--- src/rtl/dmem_lsu_ctrl.sv ---
// dmem_lsu_ctrl: byte/half/word load-store controller driving a single-port active-low data SRAM
module dmem_lsu_ctrl #(
  parameter int unsigned ADDR_WIDTH = 13,
  parameter logic [31:0] BASE_ADDR  = 32'h0000_0000
) (
  input  logic                  clk_i,
  input  logic                  rst_i,
  input  logic                  req_valid_i,
  output logic                  req_ready_o,
  input  logic [31:0]           req_addr_i,
  input  logic                  req_we_i,
  input  logic [1:0]            req_size_i,
  input  logic                  req_unsigned_i,
  input  logic [31:0]           req_wdata_i,
  output logic                  resp_valid_o,
  output logic [31:0]           resp_rdata_o,
  output logic                  resp_err_o,
  output logic                  sram_csb_o,
  output logic                  sram_we_o,
  output logic [ADDR_WIDTH-1:0] sram_addr_o,
  output logic [31:0]           sram_wdata_o,
  output logic [3:0]            sram_wmask_o,
  input  logic [31:0]           sram_rdata_i
);
  typedef enum logic [1:0] {IDLE, ACCESS, RDWAIT} state_t;
  state_t state, state_nxt;
  logic [31:0] off, wdata_nxt, ext;
  logic [3:0] mask_nxt;
  logic [1:0] lane, sz;
  logic [15:0] half;
  logic [7:0] byt;
  logic uns, is_load, err_pend, accept, bad, go;
  assign req_ready_o = state == IDLE;
  assign accept = req_valid_i && req_ready_o;
  // window test on the rebased offset also rejects addresses below BASE_ADDR via wraparound
  assign off = req_addr_i - BASE_ADDR;
  assign bad = req_size_i == 2'b11 || (req_size_i == 2'b01 && req_addr_i[0]) ||
               (req_size_i == 2'b10 && req_addr_i[1:0] != 2'b00) || (off >> (ADDR_WIDTH + 2)) != 32'd0;
  assign go = accept && !bad;
  assign mask_nxt = req_size_i == 2'b00 ? 4'b0001 << req_addr_i[1:0] :
                    req_size_i == 2'b01 ? 4'b0011 << req_addr_i[1:0] : 4'b1111;
  assign wdata_nxt = req_size_i == 2'b00 ? {4{req_wdata_i[7:0]}} :
                     req_size_i == 2'b01 ? {2{req_wdata_i[15:0]}} : req_wdata_i;
  always_comb begin
    state_nxt = state == IDLE ? (go ? ACCESS : IDLE) : state == ACCESS ? (is_load ? RDWAIT : IDLE) : IDLE;
    byt = sram_rdata_i[{lane, 3'b000} +: 8];
    half = lane[1] ? sram_rdata_i[31:16] : sram_rdata_i[15:0];
    ext = sz == 2'b00 ? {{24{!uns && byt[7]}}, byt} :
          sz == 2'b01 ? {{16{!uns && half[15]}}, half} : sram_rdata_i;
  end
  always_ff @(posedge clk_i or posedge rst_i)
    if (rst_i) begin
      state        <= IDLE;
      err_pend     <= 1'b0;
      sram_csb_o   <= 1'b1;
      sram_we_o    <= 1'b1;
      sram_addr_o  <= '0;
      sram_wdata_o <= '0;
      sram_wmask_o <= '0;
      lane         <= '0;
      sz           <= '0;
      uns          <= 1'b0;
      is_load      <= 1'b0;
      resp_valid_o <= 1'b0;
      resp_err_o   <= 1'b0;
      resp_rdata_o <= '0;
    end else begin
      state        <= state_nxt;
      err_pend     <= accept && bad;
      sram_csb_o   <= !go;
      sram_we_o    <= !(go && req_we_i);
      sram_wmask_o <= go && req_we_i ? mask_nxt : 4'b0000;
      if (go) begin
        sram_addr_o <= off[ADDR_WIDTH+1:2];
        lane        <= req_addr_i[1:0];
        sz          <= req_size_i;
        uns         <= req_unsigned_i;
        is_load     <= !req_we_i;
      end
      if (go && req_we_i) sram_wdata_o <= wdata_nxt;
      resp_valid_o <= err_pend || (state == ACCESS && !is_load) || state == RDWAIT;
      resp_err_o   <= err_pend;
      resp_rdata_o <= state == RDWAIT ? ext : 32'd0;
    end
endmodule

--- config.mk ---
export PLATFORM = ihp-sg13g2
export DESIGN_NAME = dmem_lsu_ctrl
export DESIGN_NICKNAME = d
export VERILOG_FILES = /design/src/rtl/dmem_lsu_ctrl.sv
export SDC_FILE = /design/constraint.sdc
export NUM_CORES = 1
export LEC_CHECK = 0
export ABC_AREA = 1
export BUFFER_PORTS_ARGS = -buffer_cell sg13g2_buf_2
export CAP_MARGIN = 40
export CORE_MARGIN = 20
export CORE_UTILIZATION = 51
export CTS_CLUSTER_SIZE = 7
export DETAILED_ROUTE_END_ITERATION = 10
export GPL_ROUTABILITY_DRIVEN = 0
export PLACE_DENSITY = 0.92
export SETUP_SLACK_MARGIN = 0.1
export SLEW_MARGIN = 0
export SYNTH_ARGS = -nofsm -noshare
export SYNTH_HDL_FRONTEND = slang
export SYNTH_SLANG_ARGS = --single-unit
export TNS_END_PERCENT = 20
--- constraint.sdc ---
create_clock -name clk_i -period 2.8 [get_ports clk_i]
set_input_delay 0.42 -clock clk_i [delete_from_list [all_inputs] [get_ports clk_i]]
set_output_delay 0.42 -clock clk_i [all_outputs]
set_load 0.05 [all_outputs]
==> results of run 1 <==
-- final cells by class --
cell class,count,area share
Multi-Input combinational cell,350,0.300
Clock inverter,2,0.00101
Inverter,59,0.0300
Clock buffer,17,0.0365
Timing Repair Buffer,253,0.204
Sequential cell,94,0.428
-- worst reg2reg max path: stages (launching register included) --
cell      delay [ps]
dfrbpq_1         190
nor2_1           130
and2_1           240
nand3_1          390
buf_4            200
buf_2            150
nand2_2           50
nand2_1           50
-- report_power, final --
part | switching, uW | internal, uW | total, uW
clock network | 317 | 432 | 750
logic | 86.3 | 64.9 | 151
registers | 0.598 | 1810 | 1810
-- metal layers --
| layer | up-vias | global-route usage |
|---|---|---|
| Metal5 | - | 0 |
| Metal4 | 8 | 0.00254 |
| Metal2 | 2068 | 0.239 |
| Metal1 | 2338 | - |
| Metal3 | 227 | 0.155 |
-- synth_stat cells (5+ instances only) --
library cell	count	area, um^2
dfrbpq_1	94	4600
nand2_1	93	675
a21oi_1	80	726
o21ai_1	60	544
inv_1	58	316
nand4_1	32	348
nand2_2	28	305
buf_1	17	123
buf_2	16	145
nor2_1	15	109
nand3_1	9	81.6
mux2_1	8	145
a21o_1	7	88.9
nor2_2	5	54.4
-- metrics by stage --
| step | setup slack [ps] | util |
|---|---|---|
| 2_1_floorplan | 551 | - |
| 3_3_place_gp | 981 | 0.638 |
| 3_5_place_dp | 889 | 0.638 |
| 4_1_cts | 1240 | 0.663 |
| 5_1_grt | 1130 | 0.663 |
| 6_report | 1200 | 0.663 |
-- registers in the layout, indices dropped and copies added, names as in the netlist --
name / flops
sram_addr_o: 13
resp_valid_o: 1
err_pend: 1
resp_err_o: 1
uns: 1
state: 2
resp_rdata_o: 32
sz: 2
sram_wdata_o: 32
sram_csb_o: 1
sram_we_o: 1
sram_wmask_o: 4
lane: 2
is_load: 1
-- path summary, 6_finish.rpt --
check | slack [ps] | end | startpoint | depth (start not counted)
hold / removal | 220 | resp_err_o | err_pend | 0
setup reg to reg | 1290 | sram_wdata_o[22] | state[1] | 7
min in group asynchronous | 450 | resp_rdata_o[21] | rst_i | 2
max in group asynchronous | 1630 | sram_addr_o[5] | rst_i | 5
setup / recovery | 1200 | sram_wdata_o[22] | req_addr_i[21] | 12
hold reg to reg | 220 | resp_err_o | err_pend | 0
-- layout by cell type (no fill, tap or decap), types with 2 or more instances in the layout --
cell,n
dfrbpq_1,94
nor2_2,5
mux2_1,8
nand4_1,32
a21oi_1,80
nand2_1,93
nand2_2,28
o21ai_1,60
nand3_1,9
nand3b_1,3
buf_4,2
a21oi_2,3
nor2b_1,3
buf_2,192
a21o_1,7
inv_1,60
buf_8,16
nor2_1,15
buf_1,60
-- logic make-up after synthesis --
logic type / share of synthesized area
multiplexers: 0.0167
AO/OA/AOI/OAI: 0.163
flip-flops: 0.531
buffers and inverters: 0.0971
AND/OR/NAND/NOR: 0.192
==> out/results.txt, run 1 <==
slowest stage cell, crit path: nand3_1
vias per cell: 5.99
starting density of the core: 0.535
die width: 170 um
failing checks: max-fanout violations
Nets: 878
CP arrival: 1810 ps
Port Buffers: 188
largest net degree at the start of global routing: 17
final worst path period need: 1600 ps
register area: 4600 um^2
Slew Limit Fails: 0
crit path cell chain: buf_2 -> nor2_1 -> nand2_1 -> nor2_1 -> nand2_1 -> nor2_2 -> buf_1 -> nand3_1 -> buf_4 -> buf_2 -> nand2_2 -> nand2_1
Mapped Area: 8670 um^2
DR pass1 iterations: 5
CTS tree: built
Die Y-Extent: 170 um
worst vdd ir: 3.13 mV
Ant. Diodes: 0
row cnt: 33
depth of the CTS H-tree: 4
total grt overflow: 0
critical path required time: 3010 ps
DRT Wirelength: 21,200 um
WL Metal4: 1060 um
routed len/inst: 27.3 um
fillers: 798
Hold/Removal Path Class: reg -> reg
wl on Metal2: 10,600 um
Synth cell types: 25
GRT Resource Usage Total: 0.0965
design area: 10,800 um^2
Hold Buf Count CTS: 0
CP Class: in -> reg
Hold Vio Cnt, Final: 0
first-pass GRT wire length: 31,700 um
max-fanout violation count: 1
DR vias: 4,641
setup TNS: 0 ps
CTS Buf Count: 17
root buf cell: buf_4
Post-CTS Resized: 0
post-synthesis area per instance: 15.9 um^2
Metal3 wire len: 9500 um
total placed cells including tap cells: 756
share of layout cells above drive strength 1: 0.320
postcts setup bufs: 0
CP bufs+invs: 4
Core ar.: 16,200 um^2
clk sinks: 94
vias in the first global route: 4,566
hpwl dp: 17,800 um
die area: 29,000 um^2
Final setup viols: 0
period utilization: 0.572
LEAKAGE: 0.413 uW
RSZ-0062 raised after global routing: false
Worst setup SP type: primary input
fmax: 624 MHz
later-pin clock latency in the skew report: 330 ps
maxcap violations: 0
Least-Margin Pin Slew: 389 ps
tapcell count: 0
Seq/Total Area, Yosys: 0.531
Synth Warn #: 1
Worst setup EP type: register
initial antenna violation count: 0
Initial DRC Count: 353
pwr dens: 252 nW/um^2
cell count after synthesis: 545
Rel. slew slack: 0.845
WHS: 219 ps
Multi-input gate area: 3230 um^2
cell mode on critical path: nand2_1
clk_skew: 5.74 ps
synthesis-to-layout area growth: 23.9%
status: complete, but fails checks
CP Max Fanout: 8
slowest stage delay, CP: 380 ps
CTS Buffer Depth: 2
Ports: 189
Synth Net Count: 648
final non-filler cell total: 775
CP delay by family, top: simple AND/OR/NAND/NOR gates
Post-DP Area: 10,300 um^2
top routing layer used: Metal5
#FFs+latches synth: 94
Clock Pin Slew Worst Setup and Hold Paths: 30 ps
DRT antenna net count: 0
DRC viols: 0
Synth Flop Type: dfrbpq_1
final total power: 2710 uW
(Power assumes the default switching activity.)
==> run 2: changes to the inputs <==
--- a/config.mk
+++ b/config.mk
@@ -9,11 +9,11 @@
 export BUFFER_PORTS_ARGS = -buffer_cell sg13g2_buf_2
 export CAP_MARGIN = 40
 export CORE_MARGIN = 20
-export CORE_UTILIZATION = 51
+export CORE_UTILIZATION = 46
 export CTS_CLUSTER_SIZE = 7
 export DETAILED_ROUTE_END_ITERATION = 10
 export GPL_ROUTABILITY_DRIVEN = 0
-export PLACE_DENSITY = 0.92
+export PLACE_DENSITY = 0.88
 export SETUP_SLACK_MARGIN = 0.1
 export SLEW_MARGIN = 0
 export SYNTH_ARGS = -nofsm -noshare
==> constraint.sdc (replaced) <==
create_clock -name clk_i -period 1.3 [get_ports clk_i]
set_input_delay 0.195 -clock clk_i [delete_from_list [all_inputs] [get_ports clk_i]]
set_output_delay 0.195 -clock clk_i [all_outputs]
set_load 0.05 [all_outputs]
==> run 2 against run 1 <==
  * The flow still finishes with violations (max-fanout violations)
  * Register-to-register slack worse by 1100 ps
  * Flip-flop and latch count unchanged
  * First-iteration DRC count fell by 28%
  * Global-route usage shrank 0.80 points
  * Non-clock buffer count is 26 higher
  * Routed wire length shrank 0.79%
  * Combinational power up 130%
  * Power is 120% higher
  * Final cell count rose by 3.4%
  * Critical endpoint is now sram_wdata_o[3]
==> out/results.txt, run 2 (synthesis results as in run 1) <==
DRT Wirelength: 21,000 um (was 21,200 um)
share of layout cells above drive strength 1: 0.328 (was 0.320)
worst vdd ir: 5.17 mV (was 3.13 mV)
failing checks: max-fanout violations (unchanged)
Core ar.: 18,100 um^2 (was 16,200 um^2)
WHS: 31.6 ps (was 219 ps)
vias per cell: 5.62 (was 5.99)
Hold/Removal Path Class: in -> reg (was reg -> reg)
max-fanout violation count: 1 (unchanged)
Initial DRC Count: 255 (was 353)
clk sinks: 94 (unchanged)
Slew Limit Fails: 0 (unchanged)
most common cell after layout, fill and taps aside: buf_2 (unchanged)
total grt overflow: 0 (unchanged)
Ports: 189 (unchanged)
DR pass1 iterations: 4 (was 5)
final total power: 5880 uW (was 2710 uW)
die area: 31,400 um^2 (was 29,000 um^2)
DRT antenna net count: 0 (unchanged)
CTS tree: built (unchanged)
final worst path period need: 1140 ps
Die Y-Extent: 177 um (was 170 um)
switching power total: 889 uW (was 404 uW)
vias in the first global route: 4,517 (was 4,566)
root buf cell: buf_4 (unchanged)
routed len/inst: 26.2 um (was 27.3 um)
commonest non-fill, non-tap cells in the layout: buf_2, dfrbpq_1, nand2_1 (unchanged)
sequential group share of total power: 0.663 (was 0.668)
P_int: 4990 uW (was 2310 uW)
Nets: 904 (was 878)
DR vias: 4,500 (was 4,641)
Rel. slew slack: 0.903 (was 0.845)
RSZ-0062 raised after global routing: true (was false)
CP arrival: 1360 ps (was 1810 ps)
die width: 177 um (was 170 um)
status: complete, but fails checks (unchanged)
Hold Vio Cnt, Final: 0 (unchanged)
GRT Resource Usage Total: 0.0884 (was 0.0965)
DRC viols: 0 (unchanged)
Worst setup EP type: register (unchanged)
final non-filler cell total: 801 (was 775)
depth of the CTS H-tree: 4 (unchanged)
CTS Buf Count: 17 (unchanged)
tapcell count: 0 (unchanged)
fillers: 957 (was 798)
later-pin clock latency in the skew report: 350 ps (was 330 ps)
row cnt: 35 (was 33)
CP Class: reg -> reg (was in -> reg)
initial antenna violation count: 0 (unchanged)
maxcap violations: 0 (unchanged)
post-layout worst setup margin: 162 ps (was 1200 ps)
LEAKAGE: 0.509 uW (was 0.413 uW)
Top Registers: resp_rdata_o: 32 flops, sram_wdata_o: 32 flops, sram_addr_o: 13 flops (unchanged)
clock share of power: 0.277 (about the same)
Port Buffers: 188 (unchanged)
Clock Pin Slew Worst Setup and Hold Paths: 40 ps (was 30 ps)
CTS Buffer Depth: 2 (unchanged)
clk_skew: 14.0 ps (was 5.74 ps)
first-pass GRT wire length: 30,900 um (was 31,700 um)
Worst setup SP type: register (was primary input)
synthesis-to-layout area growth: 27.7% (was 23.9%)
CP Max Fanout: 8 (unchanged)
Least-Margin Pin Slew: 244 ps (was 389 ps)
critical path required time: 1520 ps (was 3010 ps)
dpl ws: -44.1 ps (was 889 ps)
starting density of the core: 0.479 (was 0.535)
hpwl dp: 17,700 um (was 17,800 um)
period utilization: 0.876
largest net degree at the start of global routing: 17 (unchanged)
Sw Share: 0.151 (was 0.149)
Final setup viols: 0 (unchanged)
total placed cells including tap cells: 779 (was 756)
Hold Buf Count CTS: 0 (unchanged)
Ant. Diodes: 0 (unchanged)
logic gate share of total power: 0.059 (was 0.056)
pwr dens: 531 nW/um^2 (was 252 nW/um^2)
fmax: 878 MHz
-- run 2: cell count changes in the layout (fill, tap and decap cells not counted), sizes merged --
cell,delta
buf,+26
-- run 2: final timing paths --
check	startpoint	to	slack, ps	depth (start not counted)
setup reg to reg	state[1]	sram_wdata_o[3]	160	6
setup / recovery	state[1]	sram_wdata_o[3]	160	6
max in group asynchronous	rst_i	is_load	800	4
hold reg to reg	err_pend	resp_err_o	210	0
hold / removal	req_addr_i[5]	sram_addr_o[3]	30	3
min in group asynchronous	rst_i	sram_wdata_o[6]	100	2
-- run 2: worst max-delay path, cell delays in order (launching register included) --
cell and delay, ps:
dfrbpq_1 200, nor2_2 90, and2_1 170, buf_2 140, buf_1 170, nand4_1 180
nand2_1 60
-- run 2: layout make-up --
class | count | area [um^2] | share of cell area
Sequential cell | 94 | 4610 | 0.416
Multi-Input combinational cell | 350 | 3240 | 0.292
Clock buffer | 17 | 392 | 0.0354
Timing Repair Buffer | 279 | 2500 | 0.226
Inverter | 59 | 328 | 0.0296
Clock inverter | 2 | 10.9 | 0.000983
-- run 2: power by group through the flow --
stage                     Clock (uW)  Combinational, uW  Sequential, uW
after CTS                       1660                344            3900
final                           1630                349            3900
after global placement             0                335            3940
after detailed placement           0                340            3940
after global routing            1770                378            3890
after floorplan                    0                146            3950
-- run 2: what timing repair did --
| action | 4_1_cts | 5_1_grt |
|---|---|---|
| gates resized for setup | 0 | 2 |
| cloned | 0 | 0 |
| setup endpoints to repair | 7 | 30 |
| pin swaps | 0 | 1 |
| setup buffers | 2 | 1 |
-- run 2: layer usage --
layer / wire (um) / track usage
Metal4: 740 / 0.000726
Metal5: 2 / 0
Metal3: 9900 / 0.148
Metal2: 10400 / 0.212
-- run 2: stage by stage --
step / cell area [um^2] / setup TNS [ps] / util
final: 11100 / 0 / 0.612
after CTS: 11100 / 0 / 0.611
after detailed placement: 10600 / -63.1 / 0.588
after global placement: 10600 / 0 / 0.588
after global routing: 11100 / 0 / 0.612
after floorplan: 8680 / 0 / -
==> run 3: changes to the inputs <==
--- a/config.mk
+++ b/config.mk
@@ -8,12 +8,14 @@
 export ABC_AREA = 1
 export BUFFER_PORTS_ARGS = -buffer_cell sg13g2_buf_2
 export CAP_MARGIN = 40
+export CELL_PAD_IN_SITES_DETAIL_PLACEMENT = 2
+export CELL_PAD_IN_SITES_GLOBAL_PLACEMENT = 2
 export CORE_MARGIN = 20
-export CORE_UTILIZATION = 46
+export CORE_UTILIZATION = 29
 export CTS_CLUSTER_SIZE = 7
 export DETAILED_ROUTE_END_ITERATION = 10
 export GPL_ROUTABILITY_DRIVEN = 0
-export PLACE_DENSITY = 0.88
+export PLACE_DENSITY = 0.89
 export SETUP_SLACK_MARGIN = 0.1
 export SLEW_MARGIN = 0
 export SYNTH_ARGS = -nofsm -noshare
==> run 3 against run 2 <==
  * The flow still finishes with violations (max-fanout violations)
  * First-iteration DRC count shrank 19%
  * Sequential share of layout area shrank 1.3 points
  * Clock power grew 68%
  * Clock skew shrank 4.5 ps
  * Critical path type unchanged
==> out/results.txt, run 3 (synthesis results as in run 1) <==
die area: 45,300 um^2 (was 31,400 um^2)
tapcell count: 0 (unchanged)
synthesis-to-layout area growth: 31.7% (was 27.7%)
R2R Path Start: sz[1] (was state[1])
crit path cell chain: nor2b_1 -> nand2_2 -> buf_1 -> a21oi_1 -> o21ai_1 -> a21oi_1 (was nor2_2 -> and2_1 -> buf_2 -> buf_1 -> nand4_1 -> nand2_1)
share of layout cells above drive strength 1: 0.350 (was 0.328)
DRC viols: 0 (unchanged)
Nets: 901 (was 904)
CTS Buf Count: 17 (unchanged)
DRT antenna net count: 0 (unchanged)
pwr dens: 614 nW/um^2 (was 531 nW/um^2)
RSZ-0062 raised after global routing: true (unchanged)
Initial DRC Count: 206 (was 255)
fmax: 843 MHz (was 878 MHz)
routed len/inst: 34.3 um (was 26.2 um)
Ant. Diodes: 0 (unchanged)
hold path endpoint: sram_addr_o[3] (unchanged)
DRT Wirelength: 27,400 um (was 21,000 um)
Clock Pin Slew Worst Setup and Hold Paths: 30 ps (was 40 ps)
later-pin clock latency in the skew report: 300 ps (was 350 ps)
Rel. slew slack: 0.884 (was 0.903)
WHS: 76.2 ps (was 31.6 ps)
largest net degree at the start of global routing: 17 (unchanged)
period utilization: 0.913 (was 0.876)
Slew Limit Fails: 0 (unchanged)
failing checks: max-fanout violations (unchanged)
Multi-input gate area: 3240 um^2 (about the same)
LEAKAGE: 1.16 uW (was 0.509 uW)
starting density of the core: 0.296 (was 0.479)
clk_skew: 9.59 ps (was 14.0 ps)
final worst path period need: 1190 ps (was 1140 ps)
Least-Margin Pin Slew: 292 ps (was 244 ps)
total placed cells including tap cells: 773 (was 779)
CP Max Fanout: 8 (unchanged)
total grt overflow: 0 (unchanged)
register area: 4610 um^2 (unchanged)
commonest non-fill, non-tap cells in the layout: buf_2, dfrbpq_1, nand2_1 (unchanged)
GRT Resource Usage Total: 0.0796 (was 0.0884)
Port Buffers: 188 (unchanged)
CTS tree: built (unchanged)
Core ar.: 29,300 um^2 (was 18,100 um^2)
first-pass GRT wire length: 39,600 um (was 30,900 um)
cell mode on critical path: a21oi_1
CP arrival: 1350 ps (was 1360 ps)
fillers: 2,038 (was 957)
critical path required time: 1470 ps (was 1520 ps)
setup TNS: 0 ps (unchanged)
Worst setup EP type: register (unchanged)
Hold Startpoint: req_addr_i[5] (unchanged)
worst vdd ir: 8.01 mV (was 5.17 mV)
Final setup viols: 0 (unchanged)
status: complete, but fails checks (unchanged)
slowest stage cell, crit path: dfrbpq_1 (unchanged)
slowest stage delay, CP: 220 ps (was 200 ps)
CTS Buffer Depth: 2 (unchanged)
worst hold path depth: 3 (unchanged)
DR pass1 iterations: 4 (unchanged)
Worst R2R Setup Slack: 110 ps (was 160 ps)
clk sinks: 94 (unchanged)
row cnt: 45 (was 35)
final non-filler cell total: 798 (was 801)
root buf cell: buf_8 (was buf_4)
Hold Buf Count CTS: 0 (unchanged)
vias in the first global route: 5,048 (was 4,517)
max-fanout violation count: 1 (unchanged)
hpwl dp: 22,200 um (was 17,700 um)
depth of the CTS H-tree: 4 (unchanged)
Hold Vio Cnt, Final: 0 (unchanged)
Ports: 189 (unchanged)
CP Class: reg -> reg (unchanged)
Worst Reg-to-Reg Cells: 6 (unchanged)
Hold/Removal Path Class: in -> reg (unchanged)
die width: 213 um (was 177 um)
most common cell after layout, fill and taps aside: buf_2 (unchanged)
reg2reg end: resp_rdata_o[3] (was sram_wdata_o[3])
Top Registers: resp_rdata_o: 32 flops, sram_wdata_o: 32 flops, sram_addr_o: 13 flops (unchanged)
vias per cell: 5.81 (was 5.62)
DR vias: 4,635 (was 4,500)
Die Y-Extent: 213 um (was 177 um)
initial antenna violation count: 0 (unchanged)
maxcap violations: 0 (unchanged)
Worst setup SP type: register (unchanged)
run 3: changes by cell type in the layout (fill, tap and decap cells not counted):
cell     change
buf_1       -17
a21oi_2      +1
buf_8       -17
a21oi_1      -1
and2_1       -1
and2_2       +1
buf_16      +16
buf_2       +15
run 3: layout make-up:
class | instances | share of cell area
Sequential cell | 94 | 0.403
Multi-Input combinational cell | 350 | 0.284
Timing Repair Buffer | 276 | 0.217
Clock buffer | 17 | 0.0656
Inverter | 59 | 0.0288
Clock inverter | 2 | 0.000953
run 3: report_power, final:
| group | total (uW) | internal, uW | switching [uW] |
|---|---|---|---|
| logic | 364 | 154 | 210 |
| clock network | 2740 | 1850 | 895 |
| registers | 3910 | 3900 | 0.812 |
run 3: per-layer routing:
metal	global-route usage	routed length, um	vias up
Metal2	0.195	14600	2191
Metal5	0	0	-
Metal4	0.000789	304	0
Metal3	0.130	12500	58
Metal1	-	-	2386
run 3: what timing repair did:
action	4_1_cts	5_1_grt
setup buffers	0	6
setup endpoints to repair	8	40
pin swaps	0	3
gates resized for setup	1	7
run 3: worst max path at each step:
stage              startpoint               end  slack (ps)
2_1_floorplan        state[1]  sram_wdata_o[10]         180
3_3_place_gp   req_addr_i[20]             sz[1]          60
3_5_place_dp    req_size_i[1]  sram_wdata_o[22]          -2
4_1_cts                 sz[1]   resp_rdata_o[3]          70
5_1_grt                 sz[1]   resp_rdata_o[3]          60
6_report                sz[1]   resp_rdata_o[3]         110
run 3: per-stage QoR:
step / utilization / area, um^2 / total power [uW] / worst slack, ps
2_1_floorplan: - / 8680 / 4090 / 185
3_3_place_gp: 0.361 / 10600 / 4290 / 65.0
3_5_place_dp: 0.362 / 10600 / 4300 / -1.79
4_1_cts: 0.388 / 11400 / 7060 / 65.1
5_1_grt: 0.390 / 11400 / 7200 / 61.0
6_report: 0.390 / 11400 / 7010 / 113
run 3: critical path: cells and delay by family, from the launching register on:
| family | cells | cell delay (ps) |
|---|---|---|
| AO/OA/AOI/OAI | 3 | 320 |
| flip-flops | 1 | 220 |
| buffers and inverters | 1 | 190 |
| AND/OR/NAND/NOR | 2 | 310 |
